<file path="src/rtl/common_pkg.sv">
// Shared data-bus and access-size types used across the pipeline.
package common;

  typedef enum logic [1:0] {
    MSIZE1 = 2'd0,
    MSIZE2 = 2'd1,
    MSIZE4 = 2'd2,
    MSIZE8 = 2'd3
  } msize_t;

  typedef struct packed {
    logic        valid;
    logic [63:0] addr;
    msize_t      size;
    logic [7:0]  strobe;
    logic [63:0] data;
  } dbus_req_t;

  typedef struct packed {
    logic        addr_ok;
    logic        data_ok;
    logic [63:0] data;
  } dbus_resp_t;

endpackage

</file>
<file path="src/rtl/pipes_pkg.sv">
// Load/store unit types and helpers: FSM states, result entry, size decode.
package pipes;
  import common::*;

  typedef enum logic [1:0] {
    IDLE  = 2'd0,
    BUS   = 2'd1,
    ABORT = 2'd2
  } lsu_state_t;

  // Bit n set means a response FIFO of n entries is supported.
  localparam logic [8:0] RESP_DEPTH_LEGAL = 9'b1_0001_0100;

  typedef struct packed {
    logic [63:0] data;
    logic [7:0]  tag;
    logic        misalign;
  } lsu_resp_t;

  function automatic logic resp_depth_legal(input int depth);
    logic [3:0] idx;
    idx = depth[3:0];
    return (depth >= 0) && (depth <= 8) && RESP_DEPTH_LEGAL[idx];
  endfunction

  // Low address bits that must be zero for a naturally aligned access.
  function automatic logic [2:0] size_lowmask(input msize_t size);
    unique case (size)
      MSIZE1:  return 3'b000;
      MSIZE2:  return 3'b001;
      MSIZE4:  return 3'b011;
      default: return 3'b111;
    endcase
  endfunction

  // Byte-enable pattern for an access starting at byte lane 0.
  function automatic logic [7:0] size_strobe(input msize_t size);
    unique case (size)
      MSIZE1:  return 8'h01;
      MSIZE2:  return 8'h03;
      MSIZE4:  return 8'h0F;
      default: return 8'hFF;
    endcase
  endfunction

  // Truncate right-aligned load data to the access size and extend it.
  function automatic logic [63:0] load_extend(input logic [63:0] d, input msize_t size,
                                              input logic sgn);
    unique case (size)
      MSIZE1:  return {{56{sgn & d[7]}}, d[7:0]};
      MSIZE2:  return {{48{sgn & d[15]}}, d[15:0]};
      MSIZE4:  return {{32{sgn & d[31]}}, d[31:0]};
      default: return d;
    endcase
  endfunction

endpackage

</file>
<file path="src/rtl/mem_access_unit_resp_fifo.sv">
// Result queue between the load/store unit and writeback; power-of-two depth.
module resp_fifo #(
  parameter int  DEPTH   = 4,
  parameter type entry_t = logic
) (
  input  logic   clk,
  input  logic   reset,
  input  logic   clear,
  input  logic   push,
  input  entry_t push_data,
  input  logic   pop,
  output entry_t head,
  output logic   empty,
  output logic   full
);

  localparam int PW = $clog2(DEPTH);
  localparam logic [PW-1:0] PTR_ONE = PW'(1);
  localparam logic [PW:0]   CNT_ONE = (PW + 1)'(1);

  entry_t        mem [DEPTH];
  logic [PW-1:0] wr_ptr;
  logic [PW-1:0] rd_ptr;
  logic [PW:0]   count;
  logic          push_en;
  logic          pop_en;

  assign empty   = (count == '0);
  assign full    = count[PW];
  assign push_en = push & ~full;
  assign pop_en  = pop & ~empty;
  assign head    = mem[rd_ptr];

  // Pointer and occupancy tracking; clear discards everything queued.
  // NOTE: state is updated with <= so every flop samples pre-edge values.
  always_ff @(posedge clk or negedge reset) begin
    if (!reset) begin
      wr_ptr <= '0;
      rd_ptr <= '0;
      count  <= '0;
    end else if (clear) begin
      wr_ptr <= '0;
      rd_ptr <= '0;
      count  <= '0;
    end else begin
      if (push_en) wr_ptr <= wr_ptr + PTR_ONE;
      if (pop_en)  rd_ptr <= rd_ptr + PTR_ONE;
      unique case ({push_en, pop_en})
        2'b10:   count <= count + CNT_ONE;
        2'b01:   count <= count - CNT_ONE;
        default: count <= count;
      endcase
    end
  end

  // Entry storage.
  // NOTE: storage is not reset; an entry is only visible once count covers it.
  always_ff @(posedge clk) begin
    if (push_en && !clear) mem[wr_ptr] <= push_data;
  end

endmodule

</file>
<file path="src/rtl/mem_access_unit.sv">
// Load/store unit: accepts one request at a time, runs at most one data-bus
// transaction, and queues results (bypass, misalign trap or bus result).
module mem_access_unit
  import common::*;
  import pipes::*;
#(
  parameter int RESP_DEPTH  = 4,
  parameter int ALIGN_CHECK = 1
) (
  input  logic        clk,
  input  logic        reset,
  input  logic        in_valid,
  output logic        in_ready,
  input  logic [63:0] in_addr,
  input  logic [63:0] in_wdata,
  input  msize_t      in_size,
  input  logic        in_read,
  input  logic        in_write,
  input  logic        in_signed,
  input  logic [7:0]  in_tag,
  input  logic        flush,
  output dbus_req_t   dreq,
  input  dbus_resp_t  dresp,
  output logic        out_valid,
  input  logic        out_ready,
  output logic [63:0] out_data,
  output logic [7:0]  out_tag,
  output logic        out_misalign,
  output logic        busy
);

  if (!resp_depth_legal(RESP_DEPTH)) begin : g_bad_depth
    $error("RESP_DEPTH must be 2, 4 or 8");
  end

  lsu_state_t  state_q, state_d;
  logic        ready_en_q;
  dbus_req_t   dreq_q;
  logic [7:0]  ctx_tag_q;
  logic        ctx_signed_q;
  logic        ctx_load_q;

  logic        fifo_full, fifo_empty, fifo_clear, fifo_push, fifo_pop;
  lsu_resp_t   push_entry, head;
  logic        issue, retire, bus_done, misalign, mem_op;
  logic [63:0] load_data;

  assign mem_op    = in_read | in_write;
  assign misalign  = (ALIGN_CHECK != 0) && ((in_addr[2:0] & size_lowmask(in_size)) != 3'b000);
  assign bus_done  = dreq_q.valid & dresp.addr_ok & dresp.data_ok;
  assign load_data = ctx_load_q
                   ? load_extend(dresp.data >> {dreq_q.addr[2:0], 3'b000}, dreq_q.size, ctx_signed_q)
                   : 64'h0;

  // Flush is ignored while an aborted transaction drains.
  assign fifo_clear = flush & (state_q != ABORT);
  assign fifo_pop   = out_valid & out_ready;

  // FSM state register; ready_en_q holds in_ready low until the first edge after reset.
  always_ff @(posedge clk or negedge reset) begin
    if (!reset) begin
      state_q    <= IDLE;
      ready_en_q <= 1'b0;
    end else begin
      state_q    <= state_d;
      ready_en_q <= 1'b1;
    end
  end

  // Next-state, handshake and FIFO push decisions.
  always_comb begin
    // NOTE: every output gets a default first so no path infers a latch.
    state_d    = state_q;
    in_ready   = 1'b0;
    fifo_push  = 1'b0;
    push_entry = '0;
    issue      = 1'b0;
    retire     = 1'b0;
    unique case (state_q)
      IDLE: begin
        in_ready = ready_en_q & ~fifo_full & ~flush;
        if (in_valid && in_ready) begin
          if (!mem_op || misalign) begin
            fifo_push  = 1'b1;
            push_entry = '{data: in_addr, tag: in_tag, misalign: mem_op & misalign};
          end else begin
            issue   = 1'b1;
            state_d = BUS;
          end
        end
      end
      BUS: begin
        if (bus_done) begin
          retire     = 1'b1;
          fifo_push  = ~flush;
          push_entry = '{data: load_data, tag: ctx_tag_q, misalign: 1'b0};
          state_d    = IDLE;
        end else if (flush) begin
          state_d = ABORT;
        end
      end
      ABORT: begin
        if (bus_done) begin
          retire  = 1'b1;
          state_d = IDLE;
        end
      end
      default: state_d = IDLE;
    endcase
  end

  // Bus request register: loaded on issue, held until the handshake edge.
  always_ff @(posedge clk or negedge reset) begin
    if (!reset) begin
      dreq_q       <= '0;
      ctx_tag_q    <= '0;
      ctx_signed_q <= 1'b0;
      ctx_load_q   <= 1'b0;
    end else if (issue) begin
      dreq_q.valid  <= 1'b1;
      dreq_q.addr   <= in_addr;
      dreq_q.size   <= in_size;
      dreq_q.strobe <= in_write ? (size_strobe(in_size) << in_addr[2:0]) : 8'h00;
      dreq_q.data   <= in_wdata << {in_addr[2:0], 3'b000};
      ctx_tag_q     <= in_tag;
      ctx_signed_q  <= in_signed;
      ctx_load_q    <= ~in_write;
    end else if (retire) begin
      dreq_q.valid <= 1'b0;
    end
  end

  resp_fifo #(
    .DEPTH   (RESP_DEPTH),
    .entry_t (lsu_resp_t)
  ) u_resp_fifo (
    .clk       (clk),
    .reset     (reset),
    .clear     (fifo_clear),
    .push      (fifo_push),
    .push_data (push_entry),
    .pop       (fifo_pop),
    .head      (head),
    .empty     (fifo_empty),
    .full      (fifo_full)
  );

  assign dreq         = dreq_q;
  assign busy         = (state_q != IDLE);
  assign out_valid    = ~fifo_empty;
  assign out_data     = head.data;
  assign out_tag      = head.tag;
  assign out_misalign = head.misalign;

endmodule

</file>
<file path="config.mk">
export PLATFORM = asap7
export DESIGN_NAME = mem_access_unit
export DESIGN_NICKNAME = d
export VERILOG_FILES = /design/src/rtl/common_pkg.sv /design/src/rtl/pipes_pkg.sv /design/src/rtl/mem_access_unit_resp_fifo.sv /design/src/rtl/mem_access_unit.sv
export SDC_FILE = /design/constraint.sdc
export NUM_CORES = 1
export LEC_CHECK = 0
export BUFFER_PORTS_ARGS = -buffer_cell BUFx2_ASAP7_75t_R
export CORE_AREA = 3 3 38 38.2
export CORNER = TC
export DETAILED_ROUTE_END_ITERATION = 12
export DIE_AREA = 0 0 41 41.2
export GPL_ROUTABILITY_DRIVEN = 0
export GPL_TIMING_DRIVEN = 0
export PLACE_DENSITY = 0.6
export SLEW_MARGIN = 30
export SYNTH_ARGS = -nofsm -noshare
export SYNTH_HDL_FRONTEND = slang
export SYNTH_SLANG_ARGS = --single-unit
</file>
<file path="constraint.sdc">
# times in ps, capacitances in fF
create_clock -name clk -period 944 [get_ports clk]
set_input_delay 141.6 -clock clk [delete_from_list [all_inputs] [get_ports clk]]
set_output_delay 141.6 -clock clk [all_outputs]
set_load 5 [all_outputs]
</file>
==> impl_summary.log, run 1 <==
[metrics] Post-CTS Hold Fix Bufs: 0
[metrics] sequential element share of the synthesized area: 0.374
[metrics] GRT Util Overall: 0.104
[metrics] Reg2Reg Launch Point: state_q[1]
[metrics] max_slew headroom: 0.550
[metrics] R2R Setup Slk: 481 ps
[metrics] RSZ-0062 raised after global routing: no
[metrics] number of rows in the core area: 129
[metrics] post-route minimum period: 548 ps
[metrics] height of the chip: 41.2 um
[metrics] CP cell instances: BUFx2 > BUFx2 > BUFx2 > NOR2x1 > AO21x1 > AO21x1 > BUFx2
[metrics] final worst-path cycle share: 0.580
[metrics] number of cells in the finished layout apart from fillers: 4051
[metrics] total DRC errors in the routed layout: 0
[metrics] Crit Path Category: reg2out
[metrics] Mapped Avg Cell Area: 0.125 um2
[metrics] Worst Path Buf+Inv: 4
[metrics] detailed-route vias per instance: 8.29
[metrics] first-pass GRT wire length: 20700 um
[metrics] number of clock buffers inserted by TritonCTS: 27
[metrics] number of standard cells after synthesis: around 3100
[metrics] number of placed cells counting well taps: roughly 4000
[metrics] largest delay contributor family on the critical path: buffers and inverters
[metrics] Antenna Nets Post-Route: 0
[metrics] most common cell type on the critical path: BUFx2
[metrics] maximum operating frequency: 1.83 GHz
[metrics] result of the run: finished, final reports clean
[metrics] worst-path fanout max: 10
[metrics] effective utilization at floorplan: 0.319
[metrics] total global routing overflow: 0
[metrics] top cell type by total area after synthesis: DFFHQNx1
[metrics] Core Region: 1220 um2
[metrics] clock transition time at the flip-flop clock pins of the worst setup and hold paths: 19 ps
[metrics] largest stage delay on the critical path: 56 ps
[metrics] setup tns final: 0 ps
[metrics] Peak VDD IR: 2170 uV
[metrics] number of search-and-repair iterations in the first detailed-routing pass: 6
[metrics] # Post-CTS Setup Buffers: 0
[metrics] fraction of synthesized cell area taken by the top area cell type: 0.219
[metrics] slowest cell on the critical path: DFFASRHQNx1
[metrics] number of max-cap violations: 0
[metrics] Final Hold Fails: 0
[metrics] total power density per cell area: 6460 nW/um2
[metrics] proportion of synthesized flip-flops having asynchronous set or reset: 0.353
[metrics] number of global-route vias before repair: 27859
[metrics] data arrival time of the worst path: just over 400 ps
[metrics] transition time at the pin with the least slew margin: 144 ps
[metrics] violation count after the first detailed-route iteration: 789
[metrics] antenna diode instance count: 0
[metrics] cell at the root of the clock tree: BUFx8
[metrics] number of primary I/O pins: 427
[metrics] total length of routed wires: 15500 um
[metrics] TritonCTS clock tree: built
[metrics] synthesized flop and latch total: 451
[metrics] Main synth FF type: DFFHQNx1
[metrics] Detail Placement HPWL: 12400 um
[metrics] post-layout net count: 3920
[metrics] worst reg2reg endpoint: u_resp_fifo.count[2]
[metrics] Synth cell types: 47
[metrics] total die area: 1690 um2
[metrics] clock insertion delay at the later pin of the skew report: ~110 ps
[metrics] clock net sink count: 451
[metrics] count of final setup violators: 0
[metrics] post-CTS sizing: 0
[metrics] warning count from the yosys run: 1
[metrics] largest net degree at the start of global routing: 52
[metrics] number of buffers inserted by port buffering: 420
[metrics] Critical Path Source Type: flop
[metrics] most area-consuming cells after synthesis: DFFHQNx1, DFFASRHQNx1, AO21x1
[metrics] post-synthesis to final-layout area growth: 15.5%
[metrics] per-cell routed wire length: 3.82 um
[metrics] final max-slew violation count: 0
[metrics] data required time at the worst endpoint: 802 ps
[metrics] H-tree levels: 1
[metrics] worst setup skew after layout: 11.7 ps
[metrics] leakage: 0.391 uW
[metrics] kind of end point of the critical path: output pin
[metrics] Synth Cell Area: 388 um2
[metrics] class of the tightest hold or removal check: in2async
[metrics] maximum root-to-sink buffer count: 3
[metrics] Die Width: just over 40 um
[metrics] total number of vias: 33596
[metrics] FF-to-FF path depth: 11
[metrics] fraction of layout cells with a size suffix above 1: 0.371
-- flip-flops by register name, summed over array words and instances, names as in the netlist --
register / count
u_resp_fifo.count: 3
ctx_signed_q: 1
u_resp_fifo.mem: 292
dreq: 139
u_resp_fifo.rd_ptr: 2
u_resp_fifo.wr_ptr: 2
state_q: 2
ctx_tag_q: 8
ctx_load_q: 1
ready_en_q: 1
-- cells by family after synthesis --
logic type,count (synthesis),synth area share
other cells,1,0.000113
compound gates,1161,0.338
simple gates,818,0.186
flops,451,0.374
buf+inv,659,0.0981
fa+ha+maj,1,0.000525
xor+xnor,5,0.00206
-- metrics by stage --
stage / util / area [um2] / setup WS [ps] / hold WS (ps) / power [uW]
final: 0.369 / 449 / 396 / 29.5 / 2900
after global placement: 0.358 / 435 / 406 / 52.0 / 2460
after global routing: 0.369 / 449 / 371 / 22.4 / 2990
after CTS: 0.369 / 449 / 382 / 21.4 / 2920
after detailed placement: 0.359 / 437 / 407 / 52.5 / 2470
after floorplan: - / 395 / 462 / 50.8 / 2020
-- worst max-delay path by stage --
stage / from / to / slack, ps / cells after the start
3_5_place_dp: in_size[0] / u_resp_fifo.count[2] / 407 / 12
3_3_place_gp: in_size[0] / u_resp_fifo.count[2] / 406 / 12
5_1_grt: u_resp_fifo.rd_ptr[0] / out_data[10] / 371 / 7
4_1_cts: u_resp_fifo.rd_ptr[0] / out_data[10] / 382 / 7
6_report: u_resp_fifo.rd_ptr[0] / out_data[10] / 396 / 7
2_1_floorplan: in_size[0] / u_resp_fifo.count[2] / 462 / 12
-- cells in the mapped netlist (2+ instances only) --
cell / n
AO21x1: 466
INVx1: 388
DFFHQNx1: 292
BUFx2: 228
NAND2x1: 225
AND2x2: 193
AND3x1: 172
OA211x2: 170
DFFASRHQNx1: 159
AOI21x1: 123
OA21x2: 106
NOR2x1: 82
OR3x1: 81
OA31x2: 49
OR2x2: 48
OAI21x1: 42
AOI22x1: 40
OA22x2: 40
AO221x1: 36
AO32x1: 35
BUFx3: 22
AO22x1: 19
BUFx4f: 10
BUFx6f: 9
OAI22x1: 9
AO211x2: 8
AO31x2: 6
AND4x1: 5
AOI221x1: 5
XNOR2x2: 4
NAND2x2: 3
AND2x4: 2
AND5x1: 2
AO21x2: 2
AO222x2: 2
INVx2: 2
-- final cells by class --
cell class,count,area (um2)
Clock inverter,12,1.66
Timing Repair Buffer,423,32.0
Fill cell,6110,768
Tie cell,160,7.00
Clock buffer,38,10.1
Buffer,269,21.0
Inverter,390,17.1
Multi-Input combinational cell,1985,205
Tap cell,323,9.42
Sequential cell,451,145
-- power breakdown --
group	internal (uW)	leakage, uW	total, uW	switching, uW
combinational	594	0.283	1520	926
sequential	824	0.0911	918	93.7
clock	234	0.0174	460	226
total	1650	0.391	2900	1250
-- metal layers --
| metal | global-route usage | vias to the layer above | wire length (um) |
|---|---|---|---|
| M7 | 0.000652 | - | 10 |
| M6 | 0 | 2 | 6 |
| M5 | 0.0326 | 8 | 811 |
| M4 | 0.0551 | 396 | 2430 |
| M3 | 0.196 | 2764 | 6850 |
| M2 | 0.227 | 18776 | 5360 |
| M1 | - | 11650 | - |
-- cell usage in the layout, fill, tap and decap left out, types with 5 or more instances in the layout --
cell and n:
BUFx2 649, AO21x1 466, INVx1 388, DFFHQNx1 292, NAND2x1 225, AND2x2 193
AND3x1 172, OA211x2 170, TIEHIx1 160, DFFASRHQNx1 159, AOI21x1 123, OA21x2 106
NOR2x1 82, OR3x1 81, OA31x2 49, OR2x2 48, OAI21x1 42, AOI22x1 40
OA22x2 40, AO221x1 36, AO32x1 35, BUFx16f 24, BUFx3 22, AO22x1 19
BUFx4f 16, BUFx6f 9, OAI22x1 9, AO211x2 8, AO31x2 6, AND4x1 5
AOI221x1 5, INVx3 5, BUFx24 5
-- worst register-to-register path, stage delays in order (launching register included) --
cell and delay (ps):
DFFASRHQNx1 80, AND2x2 39, AND5x2 41, AO32x2 57, BUFx6f 31, BUFx3 36
BUFx3 35, NOR2x1 23, FAx1 26, NAND2x1 26, OA21x2 25, OA31x2 28
Note: power is estimated with default switching activity, not from simulation.
==> inputs of run 2 (changes only) <==
==> constraint.sdc (replaced) <==
# times in ps, capacitances in fF
create_clock -name clk -period 560 [get_ports clk]
set_input_delay 84 -clock clk [delete_from_list [all_inputs] [get_ports clk]]
set_output_delay 84 -clock clk [all_outputs]
set_load 5 [all_outputs]
==> run 2 against run 1 <==
Against the previous run:
- global-route usage about the same
- critical path type unchanged
- setup slack lost 330 ps
- combinational power rose by 68%
- register-to-register slack got worse by 380 ps
==> impl_summary.log, run 2 (synthesis gave the netlist of run 1 again) <==
[metrics] result of the run: finished, final reports clean (unchanged)
[metrics] RSZ-0062 raised after global routing: no (unchanged)
[metrics] M2 Usage GRT: 0.227 (about the same)
[metrics] clock network power share: 0.158 (was 0.159)
[metrics] R2R Setup Slk: 96 ps (was 481 ps)
[metrics] switching power summed over all nets: 2100 uW (was 1250 uW)
[metrics] effective utilization at floorplan: 0.319 (unchanged)
[metrics] Reg2Reg Launch Point: state_q[1] (unchanged)
[metrics] Die Width: 41 um (unchanged)
[metrics] most heavily used metal layer in global routing: M2 (unchanged)
[metrics] number of primary I/O pins: 427 (unchanged)
[metrics] post-layout instance area: 450 um2 (was 449 um2)
[metrics] final max-slew violation count: 0 (unchanged)
[metrics] number of max-cap violations: 0 (unchanged)
[metrics] CP cell instances: BUFx2 > BUFx2 > BUFx2 > NOR2x1 > AO21x1 > AO21x1 > BUFx2 (unchanged)
[metrics] number of flip-flops in the largest register: 292 (unchanged)
[metrics] Worst Hold Margin: 9.13 ps (was 29.5 ps)
[metrics] Gate power share: 0.525 (about the same)
[metrics] transition time at the pin with the least slew margin: 145 ps (was 144 ps)
[metrics] CP Launch Point: u_resp_fifo.rd_ptr[0] (unchanged)
[metrics] worst-path fanout max: 10 (unchanged)
[metrics] clock insertion delay at the later pin of the skew report: 107 ps (about the same)
[metrics] number of gates on the worst path with buffers counted: 7 (unchanged)
[metrics] total DRC errors in the routed layout: 0 (unchanged)
[metrics] per-cell routed wire length: 3.80 um (was 3.82 um)
[metrics] number of rows in the core area: 129 (unchanged)
[metrics] Worst Path Buf+Inv: 4 (unchanged)
[metrics] Peak VDD IR: 3640 uV (was 2170 uV)
[metrics] register cell area after layout: 145 um2 (unchanged)
[metrics] multi-input logic area: 205 um2 (unchanged)
[metrics] post-synthesis to final-layout area growth: 15.7% (was 15.5%)
[metrics] Sw Ratio: 0.430 (about the same)
[metrics] clock transition time at the flip-flop clock pins of the worst setup and hold paths: 19 ps (about the same)
[metrics] Detail Placement HPWL: 12400 um (unchanged)
[metrics] total die area: 1690 um2 (unchanged)
[metrics] antenna diode instance count: 0 (unchanged)
[metrics] Critical Path Source Type: flop (unchanged)
[metrics] detailed-route vias per instance: 8.26 (was 8.29)
[metrics] number of buffers inserted by port buffering: 420 (unchanged)
[metrics] commonest non-fill, non-tap cell in the layout: BUFx2 (unchanged)
[metrics] Final Hold Fails: 0 (unchanged)
[metrics] part of the power in registers: 0.317 (about the same)
[metrics] FF-to-FF path depth: 11 (unchanged)
[metrics] total length of routed wires: 15400 um (was 15500 um)
[metrics] total number of vias: 33581 (was 33596)
[metrics] worst reg2reg endpoint: u_resp_fifo.count[2] (unchanged)
[metrics] fillcell total: 6098 (was 6110)
[metrics] leakage: 0.392 uW (was 0.391 uW)
[metrics] area after detailed placement: 437 um2 (unchanged)
[metrics] Antenna Nets Post-Route: 0 (unchanged)
[metrics] post-layout net count: 3933 (was 3920)
[metrics] first-pass GRT wire length: 20700 um (about the same)
[metrics] number of search-and-repair iterations in the first detailed-routing pass: 4 (was 6)
[metrics] maximum operating frequency: around 2 GHz
[metrics] data required time at the worst endpoint: 476 ps (was 802 ps)
[metrics] clock net sink count: 451 (unchanged)
[metrics] internal power: 2790 uW (was 1650 uW)
[metrics] commonest non-fill, non-tap cells in the layout: BUFx2, AO21x1, INVx1, DFFHQNx1, NAND2x1 (unchanged)
[metrics] class of the tightest hold or removal check: in2async (unchanged)
[metrics] GRT Util Overall: 0.104 (about the same)
[metrics] # Post-CTS Setup Buffers: 0 (unchanged)
[metrics] largest stage delay on the critical path: 56 ps (about the same)
[metrics] most common cell type on the critical path: BUFx2 (unchanged)
[metrics] GR M3 Demand/Resource: 0.196 (about the same)
[metrics] number of clock buffers inserted by TritonCTS: 27 (unchanged)
[metrics] TritonCTS clock tree: built (unchanged)
[metrics] count of final setup violators: 0 (unchanged)
[metrics] Core Region: 1220 um2 (unchanged)
[metrics] Crit Path Category: reg2out (unchanged)
[metrics] Tot Pwr: 4890 uW (was 2900 uW)
[metrics] M4 routing resource usage after global routing: 0.0551 (about the same)
[metrics] final worst-path cycle share: 0.875
[metrics] slowest cell on the critical path: DFFASRHQNx1 (unchanged)
[metrics] total global routing overflow: 0 (unchanged)
[metrics] max_slew headroom: 0.548 (was 0.550)
[metrics] height of the chip: 41.2 um (unchanged)
[metrics] worst setup skew after layout: 11.8 ps (was 11.7 ps)
[metrics] setup tns final: 0 ps (unchanged)
[metrics] fraction of layout cells with a size suffix above 1: 0.373 (was 0.371)
[metrics] largest delay contributor family on the critical path: buffers and inverters (unchanged)
[metrics] H-tree levels: 1 (unchanged)
[metrics] total power density per cell area: 10900 nW/um2 (was 6460 nW/um2)
[metrics] number of global-route vias before repair: 27914 (was 27859)
[metrics] largest net degree at the start of global routing: 52 (unchanged)
[metrics] data arrival time of the worst path: 406 ps (about the same)
[metrics] maximum root-to-sink buffer count: 3 (unchanged)
[metrics] final design utilization: 0.370 (was 0.369)
[metrics] kind of end point of the critical path: output pin (unchanged)
[metrics] Reg with most FFs: u_resp_fifo.mem (unchanged)
[metrics] violation count after the first detailed-route iteration: 831 (was 789)
[metrics] cell at the root of the clock tree: BUFx8 (unchanged)
[metrics] Worst setup endpoint: out_data[10] (unchanged)
[metrics] post-route minimum period: 490 ps
[run 2: layer usage]
metal | up-vias | wire (um)
M7 | - | 10
M6 | 2 | 7
M5 | 6 | 817
M4 | 385 | 2400
M3 | 2687 | 6830
M2 | 18825 | 5390
M1 | 11676 | -
[run 2: stage by stage]
stage / setup WS (ps) / instances
after CTS: 55.3 / 4064
final: 69.9 / 4064
after floorplan: 135 / 3255
after global placement: 79.6 / 3998
after detailed placement: 80.2 / 4001
after global routing: 44.2 / 4064
[run 2: cell type report]
class                      instances  area share
buffer                           269      0.0468
multi-input combinational       1985       0.456
clock inverter                    12     0.00370
clock buffer                      38      0.0226
tap                              323      0.0209
timing repair buffer             436      0.0733
tie                              160      0.0156
sequential                       451       0.323
inverter                         390      0.0380
[run 2: power groups by stage]
| stage | Clock, uW | Sequential [uW] | Combinational, uW |
|---|---|---|---|
| finish | 774 | 1550 | 2560 |
| floorplan | 0 | 1560 | 1850 |
| CTS | 778 | 1550 | 2590 |
| global placement | 0 | 1580 | 2570 |
| global route | 806 | 1560 | 2680 |
| detailed placement | 0 | 1580 | 2580 |
[run 2: worst min-delay path by stage]
stage	cells past startpoint	to	slack, ps	startpoint
3_5_place_dp	1	u_resp_fifo.mem[0][71]	52	u_resp_fifo.mem[0][71]
4_1_cts	3	dreq[125]	0.6	reset
3_3_place_gp	1	u_resp_fifo.mem[3][71]	52	u_resp_fifo.mem[3][71]
6_report	3	dreq[125]	9	reset
5_1_grt	3	dreq[100]	2	in_addr[26]
2_1_floorplan	1	u_resp_fifo.mem[3][42]	51	u_resp_fifo.mem[3][42]
[run 2: timing repair]
item / CTS / global route
hold buffers: 13 / 0
endpoints found under the hold margin: 30 / 0
gates resized for setup: 0 / 0
[run 2: tightest hold or removal path, cell delays in order]
cell    delay (ps)
BUFx2           14
BUFx8           21
BUFx24          25
